This design was run with modified .lib files in place of the original ASAP7 PDK's. Gate delays, capacitances and power were changed (see the excerpt below), so these are not the results of the original ASAP7. The PDK's .lef, .gds and wire RC files are unchanged.

<file path="config.mk">
export PLATFORM = asap7
export DESIGN_NAME = alu_share_arbiter
export DESIGN_NICKNAME = d
export VERILOG_FILES = /design/src/rtl/alu_share_arbiter.sv
export SDC_FILE = /design/constraint.sdc
export NUM_CORES = 1
export LEC_CHECK = 0
export BUFFER_PORTS_ARGS = -buffer_cell BUFx4_ASAP7_75t_R
export CAP_MARGIN = 20
export CORE_ASPECT_RATIO = 0.75
export CORE_MARGIN = 2.5
export CORE_UTILIZATION = 30
export CORNER = TC
export CTS_CLUSTER_SIZE = 40
export DETAILED_ROUTE_END_ITERATION = 12
export SLEW_MARGIN = 40
export SYNTH_ARGS = -nofsm -noshare
export SYNTH_HDL_FRONTEND = slang
export SYNTH_SLANG_ARGS = --single-unit
export TC_NLDM_LIB_FILES = /design/modified/asap7sc7p5t_AO_RVT_TT_nldm_211120.lib /design/modified/asap7sc7p5t_INVBUF_RVT_TT_nldm_220122.lib /design/modified/asap7sc7p5t_OA_RVT_TT_nldm_211120.lib /design/modified/asap7sc7p5t_SIMPLE_RVT_TT_nldm_211120.lib /design/modified/asap7sc7p5t_SEQ_RVT_TT_nldm_220123.lib
</file>
<file path="constraint.sdc">
# times in ps, capacitances in fF
create_clock -name clk -period 752 [get_ports clk]
set_clock_uncertainty 15 [all_clocks]
set_input_delay 75.2 -clock clk [delete_from_list [all_inputs] [get_ports clk]]
set_output_delay 75.2 -clock clk [all_outputs]
set_load 10 [all_outputs]
</file>
<file path="src/rtl/alu_share_arbiter.sv">
// Shares one external combinational ALU between two requesters. Requests are
// round-robin arbitrated, held for EXEC_CYCLES settle cycles, and answered on one tagged channel.
module alu_share_arbiter #(
    parameter int WIDTH       = 32,
    parameter int EXEC_CYCLES = 1
) (
    input  logic             clk,
    input  logic             rst,
    input  logic             req0_valid,
    output logic             req0_ready,
    input  logic [2:0]       req0_op,
    input  logic [WIDTH-1:0] req0_a,
    input  logic [WIDTH-1:0] req0_b,
    input  logic             req1_valid,
    output logic             req1_ready,
    input  logic [2:0]       req1_op,
    input  logic [WIDTH-1:0] req1_a,
    input  logic [WIDTH-1:0] req1_b,
    output logic             rsp_valid,
    input  logic             rsp_ready,
    output logic             rsp_id,
    output logic [WIDTH-1:0] rsp_data,
    output logic             rsp_zero,
    output logic             rsp_err,
    output logic [WIDTH-1:0] alu_a,
    output logic [WIDTH-1:0] alu_b,
    output logic [2:0]       alu_op,
    input  logic [WIDTH-1:0] alu_z,
    input  logic             alu_zero,
    output logic             busy
);
    localparam int CW = (EXEC_CYCLES > 1) ? $clog2(EXEC_CYCLES) : 1;

    typedef enum logic [1:0] {IDLE, EXEC, RESP} state_t;

    state_t           state, state_nxt;
    logic [CW-1:0]    cnt;
    logic             last_grant;
    logic             grant_id, grant_any, accept, op_legal, exec_done;
    logic [2:0]       sel_op;
    logic [WIDTH-1:0] sel_a, sel_b;
    logic [2:0]       op_q;
    logic [WIDTH-1:0] a_q, b_q, data_q;
    logic             id_q, zero_q, err_q;

    // On a tie the requester that did not win last time is served.
    always_comb begin
        grant_any = req0_valid | req1_valid;
        if (req0_valid && req1_valid)
            grant_id = ~last_grant;
        else
            grant_id = req1_valid;
        sel_op = grant_id ? req1_op : req0_op;
        sel_a  = grant_id ? req1_a  : req0_a;
        sel_b  = grant_id ? req1_b  : req0_b;
        case (sel_op)
            3'd0, 3'd1, 3'd2, 3'd6, 3'd7: op_legal = 1'b1;
            default:                      op_legal = 1'b0;
        endcase
        accept    = (state == IDLE) && grant_any && !rst;
        exec_done = (cnt == CW'(EXEC_CYCLES - 1));
    end

    always_ff @(posedge clk or posedge rst) begin
        if (rst) state <= IDLE;
        else     state <= state_nxt;
    end

    always_comb begin
        state_nxt = state;
        case (state)
            IDLE:    if (accept) state_nxt = op_legal ? EXEC : RESP;
            EXEC:    if (exec_done) state_nxt = RESP;
            RESP:    if (rsp_ready) state_nxt = IDLE;
            default: state_nxt = IDLE;
        endcase
    end

    always_comb begin
        req0_ready = accept && !grant_id;
        req1_ready = accept && grant_id;
        rsp_valid  = (state == RESP);
        busy       = (state != IDLE);
    end

    // Illegal ops leave the ALU-facing registers alone so the ALU sees no activity.
    always_ff @(posedge clk or posedge rst) begin
        if (rst) begin
            op_q       <= '0;
            a_q        <= '0;
            b_q        <= '0;
            id_q       <= 1'b0;
            data_q     <= '0;
            zero_q     <= 1'b0;
            err_q      <= 1'b0;
            cnt        <= '0;
            last_grant <= 1'b1;
        end else if (accept) begin
            id_q       <= grant_id;
            last_grant <= grant_id;
            cnt        <= '0;
            if (op_legal) begin
                op_q <= sel_op;
                a_q  <= sel_a;
                b_q  <= sel_b;
            end else begin
                data_q <= '0;
                zero_q <= 1'b0;
                err_q  <= 1'b1;
            end
        end else if (state == EXEC) begin
            cnt <= cnt + 1'b1;
            if (exec_done) begin
                data_q <= alu_z;
                zero_q <= alu_zero;
                err_q  <= 1'b0;
            end
        end
    end

    assign alu_a    = a_q;
    assign alu_b    = b_q;
    assign alu_op   = op_q;
    assign rsp_id   = id_q;
    assign rsp_data = data_q;
    assign rsp_zero = zero_q;
    assign rsp_err  = err_q;
endmodule

</file>
<file path="asap7_excerpts/config.mk">
# Excerpt of asap7/config.mk
# A value set with ?= is a default, which the design's own settings replace.
export DONT_USE_CELLS          = *x1p*_ASAP7* *xp*_ASAP7*
export DONT_USE_CELLS          += SDF* ICG*
export MIN_ROUTING_LAYER       ?= M2
export MIN_CLK_ROUTING_LAYER   ?= M4
export MAX_ROUTING_LAYER       ?= M7
</file>
<file path="asap7_excerpts/tech.lef">
# Excerpt of asap7/lef/asap7_tech_1x_201209.lef
LAYER M1
  TYPE ROUTING ;
  DIRECTION VERTICAL ;
  PITCH 0.036 ;
  WIDTH 0.018 ;
END M1
LAYER M2
  TYPE ROUTING ;
  DIRECTION HORIZONTAL ;
  WIDTH 0.018 ;
  PITCH 0.045 0.036 ;
END M2
LAYER M3
  TYPE ROUTING ;
  DIRECTION VERTICAL ;
  PITCH 0.036 ;
  WIDTH 0.018 ;
END M3
LAYER M4
  TYPE ROUTING ;
  DIRECTION HORIZONTAL ;
  PITCH 0.048 ;
  WIDTH 0.024 ;
END M4
LAYER M5
  TYPE ROUTING ;
  DIRECTION VERTICAL ;
  PITCH 0.048 ;
  WIDTH 0.024 ;
END M5
LAYER M6
  TYPE ROUTING ;
  DIRECTION HORIZONTAL ;
  PITCH 0.064 ;
  WIDTH 0.032 ;
END M6
LAYER M7
  TYPE ROUTING ;
  DIRECTION VERTICAL ;
  PITCH 0.064 ;
  WIDTH 0.032 ;
  TYPE ROUTING ;
  DIRECTION VERTICAL ;
END M7
# Excerpt of asap7/lef/asap7sc7p5t_28_R_1x_220121a.lef
SITE asap7sc7p5t
  CLASS CORE ;
  SIZE 0.054 BY 0.270 ;
END asap7sc7p5t
</file>
<file path="asap7_excerpts/setRC.tcl">
# Excerpt of asap7/setRC.tcl
# kohm/um and fF/um, for estimates until the routed wires are extracted.
set_layer_rc -layer M2 -resistance 4.62311E-02 -capacitance 1.84542E-01
set_layer_rc -layer M3 -resistance 3.63251E-02 -capacitance 1.53955E-01
set_layer_rc -layer M4 -resistance 2.03083E-02 -capacitance 1.89434E-01
set_layer_rc -layer M5 -resistance 1.93005E-02 -capacitance 1.71593E-01
set_layer_rc -layer M6 -resistance 1.18619E-02 -capacitance 1.76146E-01
set_layer_rc -layer M7 -resistance 1.25311E-02 -capacitance 1.47030E-01
set_wire_rc -signal -resistance 3.23151E-02 -capacitance 1.73323E-01
set_wire_rc -clock -resistance 5.13971E-02 -capacitance 1.44549E-01
</file>
<file path="asap7_excerpts/modified/cells.lib">
/* modified .lib: these are not the original PDK's values */
/* Excerpt of the modified library that the flow read. Cells: for some kinds of gate, the type with
   the most total area after synthesis (run 1). It also covers part of the worst setup path after
   synthesis (run 1). Some of that path's arcs have their delay table, with only the index points
   near the path's slews and loads. Further tables are examples, with their first few index points
   only. All files have the units and conditions of the first. Everything else is left out. */
/* /design/modified/asap7sc7p5t_AO_RVT_TT_nldm_211120.lib (modified) */
library (asap7sc7p5t_AO_RVT_TT_nldm_211120) {
  delay_model : table_lookup;
  capacitive_load_unit (1,ff);
  leakage_power_unit : "1pW";
  time_unit : "1ps";
  voltage_unit : "1V";
  nom_voltage : 0.7;
  lu_table_template (delay_template_7x7_x1) {
    variable_1 : input_net_transition;
    variable_2 : total_output_net_capacitance;
  }
  power_lut_template (power_template_7x7_x1) {
    variable_1 : input_transition_time;
    variable_2 : total_output_net_capacitance;
  }
  cell (AOI21x1_ASAP7_75t_R) {
    area : 0.11664;
    leakage_power () {
      value : 133.307;
    }
    pin (Y) {
      direction : output;
      function : "(!A1 * !B) + (!A2 * !B)";
      timing () {
        related_pin : "A1";
        timing_sense : negative_unate;
        timing_type : combinational;
        cell_rise (delay_template_7x7_x1) {
          index_1 ("5, 10");
          index_2 ("0.36, 0.72, 1.44");
          values ( \
            "4.27647, 5.07623, 6.61294", \
            "4.92924, 5.7214, 7.26731" \
          );
        }
      }
      internal_power () {
        related_pin : "B";
        when : "(!A1 * !A2)";
        rise_power (power_template_7x7_x1) {
          index_1 ("5, 10");
          index_2 ("0.36, 0.72, 1.44");
          values ( \
            "0.261267, 0.265332, 0.270293", \
            "0.255349, 0.260406, 0.26498" \
          );
        }
      }
    }
    pin (A1) {
      direction : input;
      capacitance : 1.56865;
    }
    pin (A2) {
      direction : input;
      capacitance : 1.35824;
    }
    pin (B) {
      direction : input;
      capacitance : 1.59946;
    }
  }
}
/* /design/modified/asap7sc7p5t_INVBUF_RVT_TT_nldm_220122.lib (modified) */
library (asap7sc7p5t_INVBUF_RVT_TT_nldm_211120) {
  lu_table_template (delay_template_7x7_x1) {
    variable_1 : input_net_transition;
    variable_2 : total_output_net_capacitance;
  }
  cell (BUFx2_ASAP7_75t_R) {
    area : 0.0729;
    leakage_power () {
      value : 88.6769;
    }
    pin (Y) {
      direction : output;
      function : "A";
    }
    pin (A) {
      direction : input;
      capacitance : 0.667849;
    }
  }
  cell (BUFx6f_ASAP7_75t_R) {
    area : 0.1458;
    pin (Y) {
      direction : output;
      function : "A";
      timing () {
        related_pin : "A";
        timing_sense : positive_unate;
        timing_type : combinational;
        cell_rise (delay_template_7x7_x1) {
          index_1 ("10, 20, 40");
          index_2 ("5.76, 11.52");
          values ( \
            "14.504, 17.7831", \
            "17.0418, 20.3073", \
            "20.9368, 24.2382" \
          );
        }
      }
    }
    pin (A) {
      direction : input;
      capacitance : 1.50359;
    }
  }
  cell (INVx1_ASAP7_75t_R) {
    area : 0.04374;
    leakage_power () {
      value : 35.2996;
    }
    pin (Y) {
      direction : output;
      function : "!A";
      timing () {
        related_pin : "A";
        timing_sense : negative_unate;
        timing_type : combinational;
        cell_rise (delay_template_7x7_x1) {
          index_1 ("5, 10, 20, 40");
          index_2 ("5.76, 11.52, 23.04, 46.08");
          values ( \
            "22.9293, 42.2374, 80.8224, 157.965", \
            "24.4273, 43.7253, 82.2579, 159.397", \
            "27.5889, 46.7855, 85.4301, 162.478", \
            "33.9676, 53.136, 91.6283, 168.972" \
          );
        }
      }
    }
    pin (A) {
      direction : input;
      capacitance : 0.830704;
    }
  }
}
/* /design/modified/asap7sc7p5t_OA_RVT_TT_nldm_211120.lib (modified) */
library (asap7sc7p5t_OA_RVT_TT_nldm_211120) {
  lu_table_template (delay_template_7x7_x1) {
    variable_1 : input_net_transition;
    variable_2 : total_output_net_capacitance;
  }
  cell (OA21x2_ASAP7_75t_R) {
    area : 0.10206;
    leakage_power () {
      value : 184.935;
    }
    pin (Y) {
      direction : output;
      function : "(A1 * B) + (A2 * B)";
      timing () {
        related_pin : "A1";
        timing_sense : positive_unate;
        timing_type : combinational;
        cell_rise (delay_template_7x7_x1) {
          index_1 ("5, 10");
          index_2 ("1.44, 2.88");
          values ( \
            "16.8279, 19.7702", \
            "18.0413, 20.9815" \
          );
        }
      }
    }
    pin (A1) {
      direction : input;
      capacitance : 0.582418;
    }
    pin (A2) {
      direction : input;
      capacitance : 0.614136;
    }
    pin (B) {
      direction : input;
      capacitance : 0.601287;
    }
  }
}
/* /design/modified/asap7sc7p5t_SIMPLE_RVT_TT_nldm_211120.lib (modified) */
library (asap7sc7p5t_SIMPLE_RVT_TT_nldm_211120) {
  lu_table_template (delay_template_7x7_x1) {
    variable_1 : input_net_transition;
    variable_2 : total_output_net_capacitance;
  }
  power_lut_template (power_template_7x7_x1) {
    variable_1 : input_transition_time;
    variable_2 : total_output_net_capacitance;
  }
  cell (AND4x1_ASAP7_75t_R) {
    area : 0.10206;
    leakage_power () {
      value : 57.1192;
    }
    pin (Y) {
      direction : output;
      function : "(A * B * C * D)";
    }
    pin (A) {
      direction : input;
      capacitance : 0.671921;
    }
    pin (B) {
      direction : input;
      capacitance : 0.624349;
    }
    pin (C) {
      direction : input;
      capacitance : 0.620714;
    }
    pin (D) {
      direction : input;
      capacitance : 0.64159;
    }
  }
  cell (AND4x2_ASAP7_75t_R) {
    area : 0.11664;
    pin (Y) {
      direction : output;
      function : "(A * B * C * D)";
      timing () {
        related_pin : "C";
        timing_sense : positive_unate;
        timing_type : combinational;
        cell_rise (delay_template_7x7_x1) {
          index_1 ("160, 320");
          index_2 ("2.88, 5.76");
          values ( \
            "48.3685, 54.614", \
            "58.9028, 65.4881" \
          );
        }
      }
    }
    pin (A) {
      direction : input;
      capacitance : 0.671335;
    }
    pin (B) {
      direction : input;
      capacitance : 0.622805;
    }
    pin (C) {
      direction : input;
      capacitance : 0.620012;
    }
    pin (D) {
      direction : input;
      capacitance : 0.639372;
    }
  }
  cell (NAND2x1_ASAP7_75t_R) {
    area : 0.08748;
    leakage_power () {
      value : 64.7772;
    }
    pin (Y) {
      direction : output;
      function : "(!A) + (!B)";
      timing () {
        related_pin : "A";
        timing_sense : negative_unate;
        timing_type : combinational;
        cell_fall (delay_template_7x7_x1) {
          index_1 ("10, 20");
          index_2 ("1.44, 2.88");
          values ( \
            "9.62773, 13.295", \
            "11.564, 15.4772" \
          );
        }
      }
      internal_power () {
        related_pin : "B";
        rise_power (power_template_7x7_x1) {
          index_1 ("5, 10, 20");
          index_2 ("0.72, 1.44");
          values ( \
            "0.267575, 0.278219", \
            "0.257048, 0.265388", \
            "0.246635, 0.25298" \
          );
        }
      }
    }
    pin (A) {
      direction : input;
      capacitance : 1.11891;
    }
    pin (B) {
      direction : input;
      capacitance : 1.11907;
    }
  }
  cell (NOR2x1_ASAP7_75t_R) {
    area : 0.08748;
    leakage_power () {
      value : 73.8565;
    }
    pin (Y) {
      direction : output;
      function : "(!A * !B)";
      timing () {
        related_pin : "A";
        timing_sense : negative_unate;
        timing_type : combinational;
        cell_rise (delay_template_7x7_x1) {
          index_1 ("5, 10, 20");
          index_2 ("0.72, 1.44, 2.88");
          values ( \
            "7.02708, 9.15136, 13.3362", \
            "8.16553, 10.3066, 14.5132", \
            "9.97305, 12.3555, 16.5847" \
          );
        }
      }
    }
    pin (A) {
      direction : input;
      capacitance : 1.39189;
    }
    pin (B) {
      direction : input;
      capacitance : 1.41388;
    }
  }
  cell (OR3x1_ASAP7_75t_R) {
    area : 0.08748;
    leakage_power () {
      value : 56.3083;
    }
    pin (Y) {
      direction : output;
      function : "(A) + (B) + (C)";
      timing () {
        related_pin : "A";
        timing_sense : positive_unate;
        timing_type : combinational;
        cell_rise (delay_template_7x7_x1) {
          index_1 ("5, 10");
          index_2 ("0.72, 1.44");
          values ( \
            "8.51501, 10.4736", \
            "9.58746, 11.5423" \
          );
        }
      }
    }
    pin (A) {
      direction : input;
      capacitance : 0.875433;
    }
    pin (B) {
      direction : input;
      capacitance : 0.818532;
    }
    pin (C) {
      direction : input;
      capacitance : 0.818955;
    }
  }
  cell (TIEHIx1_ASAP7_75t_R) {
    area : 0.04374;
    leakage_power () {
      value : 0.57871;
    }
    pin (H) {
      direction : output;
      function : "1";
    }
  }
}
/* /design/modified/asap7sc7p5t_SEQ_RVT_TT_nldm_220123.lib (modified) */
library (asap7sc7p5t_SEQ_RVT_TT_nldm_220123) {
  lu_table_template (delay_template_7x7) {
    variable_1 : input_net_transition;
    variable_2 : total_output_net_capacitance;
  }
  power_lut_template (passive_power_template_7x1) {
    variable_1 : input_transition_time;
  }
  cell (DFFASRHQNx1_ASAP7_75t_R) {
    area : 0.37908;
    leakage_power () {
      value : 317.411;
    }
    pin (QN) {
      direction : output;
      function : "IQN";
      timing () {
        related_pin : "CLK";
        timing_sense : non_unate;
        timing_type : rising_edge;
        cell_rise (delay_template_7x7) {
          index_1 ("5, 10");
          index_2 ("0.72, 1.44");
          values ( \
            "31.7973, 35.013", \
            "32.8666, 36.0813" \
          );
        }
      }
    }
    pin (CLK) {
      direction : input;
      capacitance : 0.50456;
      internal_power () {
        when : "(!D * !RESETN * !SETN * !QN)";
        rise_power (passive_power_template_7x1) {
          index_1 ("5, 10");
          values ( \
            "0.315077, 0.311647" \
          );
        }
      }
    }
    pin (D) {
      direction : input;
      capacitance : 0.61223;
    }
    pin (RESETN) {
      direction : input;
      capacitance : 0.806371;
    }
    pin (SETN) {
      direction : input;
      capacitance : 1.1766;
    }
    ff (IQN,IQNN) {
      clear : "!SETN";
      clocked_on : "CLK";
      next_state : "!D";
      preset : "!RESETN";
    }
  }
}
</file>
(results with the modified .lib)
**The excerpt's cells in the synthesized netlist (run 1)**

Instances and area:

| cell | count | area (um^2) |
|---|---|---|
| DFFASRHQNx1 | 106 | 40.182 |
| NAND2x1 | 134 | 11.722 |
| AOI21x1 | 67 | 7.815 |
| AND4x1 | 64 | 6.532 |
| INVx1 | 110 | 4.811 |
| BUFx2 | 22 | 1.604 |
| BUFx6f | 5 | 0.729 |
| OA21x2 | 5 | 0.510 |
| NOR2x1 | 3 | 0.262 |
| OR3x1 | 2 | 0.175 |
| AND4x2 | 1 | 0.117 |
| TIEHIx1 | 1 | 0.044 |
| types not in the excerpt (15) | 72 | 9.112 |
| all cells | 592 | 83.616 |

**Worst setup path after synthesis (run 1), arc by arc**

No wires, ideal clock.

- Path kind: in2out
- Arrival at the input port: 75.2 ps

Arc by arc:

| cell | arc | edges | input transition (ps) | load capacitance (fF) | arc delay (ps) | arrival at the output (ps) |
|---|---|---|---|---|---|---|
| INVx1 | A->Y | fall->rise | 0.0 | 86.46 | 291.7 | 366.9 |
| AND4x2 | C->Y | rise->rise | 640.5 | 5.01 | 85.4 | 452.3 |
| BUFx6f | A->Y | rise->rise | 33.7 | 7.89 | 20.9 | 473.3 |
| NAND2x1 | A->Y | rise->fall | 12.7 | 2.14 | 12.0 | 485.2 |
| INVx1 | A->Y | fall->rise | 16.5 | 10.80 | 43.3 | 528.5 |

- Arrival: 528.5 ps
- Required time: 661.8 ps
- Setup slack: 133.3 ps

(results with the modified .lib)
==> summary.txt, run 1 <==
crit path time final: 466 ps
WP buf/inv: 4
setup violators final: 0
TritonCTS clock tree: done
Setup WS pre-CTS: 283 ps
hold crit path type: in2reg
cts repair resizes: 0
DR WL M4: 509 um
postcts setup bufs: 0
Final Hold Viols: 0
post-synthesis compound-gate area fraction: 0.171
crit start category: input port
crit-path most repeated cell: BUFx4
fin. max-slew vios: 0
Yosys cell types: 27
Seq/Total Area, Yosys: 0.481
final instance area: 120 um^2
CTS max path bufs: 2
GPL Wtd Cong: 0.537
crit-path max FO: 49
M2 Use GR: 0.144
synth cell count leaders: NAND2x1, INVx1, DFFASRHQNx1
M2 WL: 989 um
CP arrival: 376 ps
via/cell ratio: 6.31
first-pass GRT wire length: 3950 um
Async S/R FF share, synth: 1.00
Layout area overhead: 44.0%
Sinks on Clock Net: 106
simple-gate share of the synthesized area: 0.232
total die area: 472 um^2
VDD IR max: 2.58 mV
initial DRC count: 119
vias in the first global route: 6,300
Power Dens Cells: 10,300 nW/um^2
Leak: 0.0726 uW
GRT Util Overall: 0.0677
Seq cells post-synth: 106
Post-CTS Hold Fix Bufs: 0
critical path, cell by cell: BUFx4, INVx3, AND4x2, BUFx3, AND2x2, BUFx4
Num CTS Buffers: 9
DR WL M3: 954 um
M4 Usage GRT: 0.0624
post-synth top area share: 0.481
GR Overflow Total: 0
Cell Count, Final, Fillers Out: 1,068
share of cells above drive strength 1: 0.340
DP Wirelength: 2170 um
fmax: 2.14 GHz
I/O pin count: 278
Max-Cap Viols: 0
multi-input logic area: 33.7 um^2
Final Cycle Share: 0.620
Port-buffer cells: 277
Hold Slack: 17.3 ps
Largest stage delay, worst path: 89 ps
flop2flop setup slack: 416 ps
die extent in y: 19.5 um
Yosys top cell by area: DFFASRHQNx1
Starting Density: 0.310
core footprint: 270 um^2
top-count cell post-synth: NAND2x1
antenna-violating nets left: 0
GR M3 Demand/Resource: 0.0990
RSZ-0062 raised after global routing: false
ys flop type: DFFASRHQNx1
placed inst area: 116 um^2
Antenna diodes: 0
main combinational cell family by area after synthesis: simple AND/OR/NAND/NOR gates
data required time of the worst path: 662 ps
Worst Setup End Kind: output port
Sum Neg Setup Slack: 0 ps
synthesized area: 83.6 um^2
clk root buf: BUFx4
largest cells by area after synthesis: DFFASRHQNx1, NAND2x1, AOI21x1, AND4x1, INVx1
post-route setup slack: 286 ps
placed insts: 1,046
fillers: 1,421
critical path class: in2out
XOR/XNOR Fraction of Synth Area: 0
Worst-Margin Slew: 180 ps
Post-Synthesis Cells: 592
grt peak-use layer: M2
row cnt: 52
nets: 1,131
Crit path max-delay family: buffers and inverters
worst rel slew slack: 0.436
# H-tree levels: 3
Wirelength per Cell: 2.54 um
Die Span X: 24.3 um
Post-Synthesis Mean Instance Area: 0.141 um^2
Adder-Cell Fraction of Synth Area: 0
YS warnings: 1
number of remaining DRC errors: 0
clk slew on worst S/H paths: 33 ps
Reg area: 40.2 um^2
status: finished, final reports clean
Pre-antenna DRT Iters: 4
Vias: 6,736
total wire length: 2710 um
Skew-Pair Late Insertion Delay: 55 ps
Crit-path slowest cell: AND4x2
largest net degree at the start of global routing: 71
metrics by stage:
step / utilization / power (uW)
after floorplan: - / 899
after global placement: 0.427 / 1110
after detailed placement: 0.431 / 1120
after CTS: 0.441 / 1250
after global routing: 0.446 / 1280
final: 0.446 / 1240
report_power, final:
part           switching (uW)  internal [uW]  leakage (uW)
Sequential               65.2            319        0.0206
Combinational             457            264        0.0500
Clock                    70.5           66.0       0.00207
final timing paths:
path	from	end	cells after the start
max	rst	req0_ready	6
min	alu_z[27]	rsp_data[27]$_DFFE_PP0P_	2
max reg2reg	last_grant$_DFFE_PP1P_	alu_a[9]$_DFFE_PP0P_	8
min reg2reg	alu_b[23]$_DFFE_PP0P_	alu_b[23]$_DFFE_PP0P_	1
max in group asynchronous	rst	alu_b[7]$_DFFE_PP0P_	3
min in group asynchronous	rst	alu_b[20]$_DFFE_PP0P_	2
area by class of cell:
cell class / instances / share of cell area
multi-input cells: 329 / 0.279
repair buffers: 296 / 0.260
well taps: 104 / 0.0252
tie cells: 106 / 0.0385
clock inverters: 5 / 0.00775
flip-flops and latches: 106 / 0.334
inverters: 111 / 0.0407
clock buffers: 11 / 0.0149
registers in the layout, summed over array words and instances (netlist names), 2 cells and up:
| signal | cells |
|---|---|
| alu_a | 32 |
| alu_b | 32 |
| rsp_data | 32 |
| alu_op | 3 |
| state | 2 |
worst reg2reg max path: cells and delay by family (launching register included):
kind | cells | stage delay (ps)
AO/OA/AOI/OAI | 3 | 62
buffers and inverters | 4 | 135
flip-flops | 1 | 53
AND/OR/NAND/NOR | 1 | 57
logic make-up after synthesis:
logic type             after synthesis
AND/OR/NAND/NOR                    210
buffers and inverters              156
AO/OA/AOI/OAI                      119
flip-flops                         106
other                                1
metal layers:
layer,share of wire,up-vias
M1,-,2545
M2,0.37,3523
M3,0.35,508
M4,0.19,158
M5,0.092,2
M6,0.0011,0
M7,0,-
layout by cell type, fill, tap and decap left out, types with 3 or more instances in the layout:
cell,count
TIEHIx1,106
NOR2x1,3
AO21x1,6
BUFx4,286
AOI21x1,67
BUFx6f,6
DFFASRHQNx1,106
INVx1,109
OA21x2,5
NAND2x1,134
BUFx3,6
AND4x1,64
AO22x1,33
Power figures use the tool's default switching activity.
==> run 2, diff against run 1 <==
==> constraint.sdc (replaced) <==
# times in ps, capacitances in fF
create_clock -name clk -period 380 [get_ports clk]
set_clock_uncertainty 15 [all_clocks]
set_input_delay 38 -clock clk [delete_from_list [all_inputs] [get_ports clk]]
set_output_delay 38 -clock clk [all_outputs]
set_load 10 [all_outputs]
(results with the modified .lib)
==> summary.txt, run 2 (synthesis results as in run 1) <==
status: finished, final reports clean
Hold EP: alu_op[2]$_DFFE_PP0P_
critical path, cell by cell: AND4x2, NAND2x1, INVx1, BUFx4
first-pass GRT wire length: 4090 um (+3.4%)
fmax: 3.18 GHz
GPL Wtd Cong: 0.554 (+3.3%)
total die area: 472 um^2 (unchanged)
crit-path max FO: 29 (-41%)
Die Span X: 24.3 um (unchanged)
RSZ-0062 raised after global routing: false
antenna-violating nets left: 0 (unchanged)
Setup WS pre-CTS: 72.7 ps (-210 ps)
crit path time final: 315 ps
clk slew on worst S/H paths: 27 ps (-6 ps)
Port-buffer cells: 277 (unchanged)
R2R cell count: 5 (-3)
cts repair resizes: 0 (unchanged)
I/O pin count: 278 (unchanged)
Antenna diodes: 0 (unchanged)
Layout area overhead: 47.6%
Hold Path Origin: req1_op[2]
DP Wirelength: 2120 um (-2.1%)
Largest stage delay, worst path: 77 ps (-12 ps)
placed insts: 1,042 (-0.38%)
Cell Count, Final, Fillers Out: 1,127 (+5.5%)
TritonCTS clock tree: done
Crit-path slowest cell: AND4x2
Worst-Margin Slew: 190 ps (+9.56 ps)
GRT Util Overall: 0.0700 (+0.00230)
hold depth: 3 (+1)
Sinks on Clock Net: 106 (unchanged)
Power Dens Cells: 19,800 nW/um^2 (+92%)
vias in the first global route: 6,636 (+5.3%)
Sum Neg Setup Slack: 0 ps (unchanged)
Worst Setup End Kind: output port
flop2flop setup slack: 82 ps (-334 ps)
core footprint: 270 um^2 (unchanged)
data required time of the worst path: 327 ps (-335 ps)
Max-Cap Viols: 0 (unchanged)
worst rel slew slack: 0.406 (-0.0299)
CTS max path bufs: 2 (unchanged)
fin. max-slew vios: 0 (unchanged)
critical path class: reg2out
r2r startpoint: last_grant$_DFFE_PP1P_
fillers: 1,451 (+2.1%)
initial DRC count: 130 (+9.2%)
post-route setup slack: 65.3 ps (-220 ps)
GR Overflow Total: 0 (unchanged)
Vias: 7,119 (+5.7%)
nets: 1,190 (+5.2%)
Leak: 0.0735 uW (+1.2%)
leading cell type in the layout, fill and taps excluded: BUFx4
Wirelength per Cell: 2.48 um (-2.1%)
Starting Density: 0.310 (unchanged)
setup violators final: 0 (unchanged)
crit start category: flip-flop
Pre-antenna DRT Iters: 4 (unchanged)
most frequent cells in the layout: BUFx4, NAND2x1, INVx1
share of cells above drive strength 1: 0.378 (+0.0381)
clk root buf: BUFx4
Post-CTS Hold Fix Bufs: 68 (+68)
VDD IR max: 4.18 mV (+62%)
CP arrival: 262 ps (-114 ps)
# H-tree levels: 3 (unchanged)
total wire length: 2800 um (+3.4%)
FF-to-FF End: alu_op[2]$_DFFE_PP0P_
number of remaining DRC errors: 0 (unchanged)
hold crit path type: in2reg
Final Cycle Share: 0.828
die extent in y: 19.5 um (unchanged)
total power: 2450 uW (+97%)
postcts setup bufs: 0 (unchanged)
Final Hold Viols: 0 (unchanged)
Skew-Pair Late Insertion Delay: 55 ps (about the same)
largest net degree at the start of global routing: 107 (+51%)
via/cell ratio: 6.32 (+0.15%)
Num CTS Buffers: 9 (unchanged)
row cnt: 52 (unchanged)
-- run 2: how the worst max path moves through the flow --
| stage | from | endpoint | slack (ps) | cells after the start |
|---|---|---|---|---|
| 6_report | state[1]$_DFFE_PP0P_ | req1_ready | 65 | 4 |
| 5_1_grt | state[1]$_DFFE_PP0P_ | req1_ready | 52 | 4 |
| 4_1_cts | state[1]$_DFFE_PP0P_ | req1_ready | 60 | 4 |
| 3_5_place_dp | req0_valid | alu_op[2]$_DFFE_PP0P_ | 73 | 7 |
| 3_3_place_gp | req0_valid | alu_op[2]$_DFFE_PP0P_ | 73 | 7 |
| 2_1_floorplan | rst | req1_ready | 3 | 5 |
-- run 2: layout make-up --
class                   count  area, um^2  share of cell area
clock buffers              13        2.07              0.0168
clock inverters             3       0.219             0.00177
inverters                 111        4.90              0.0397
multi-input cells         329        33.7               0.273
flip-flops and latches    106        40.2               0.326
well taps                 104        3.03              0.0246
tie cells                 106        4.64              0.0376
repair buffers            355        34.7               0.281
-- run 2: metal layers --
layer,global-route usage,up-vias,routed length [um]
M1,-,2663,-
M3,0.106,520,1020
M6,0,0,0
M7,0,-,0
M2,0.147,3771,1020
M4,0.0594,165,486
M5,0.0404,0,270
-- run 2: per-stage QoR --
| step | hold slack (ps) | util | cell area (um^2) |
|---|---|---|---|
| after floorplan | 19.6 | - | 88.2 |
| after global placement | 20.3 | 0.429 | 116 |
| after detailed placement | 20.6 | 0.429 | 116 |
| after CTS | 3.52 | 0.455 | 123 |
| after global routing | 2.06 | 0.457 | 123 |
| final | 6.81 | 0.457 | 123 |
-- run 2: worst max-delay path: cells and delay by family, from the launching register on --
| family | cells | cell delay (ps) |
|---|---|---|
| simple gates | 2 | 101 |
| flops | 1 | 58 |
| buf+inv | 2 | 43 |
-- run 2: report_power, final --
group | internal, uW | switching (uW) | total, uW
clock network | 138 | 126 | 263
logic | 518 | 907 | 1420
registers | 631 | 129 | 760
total | 1290 | 1160 | 2450
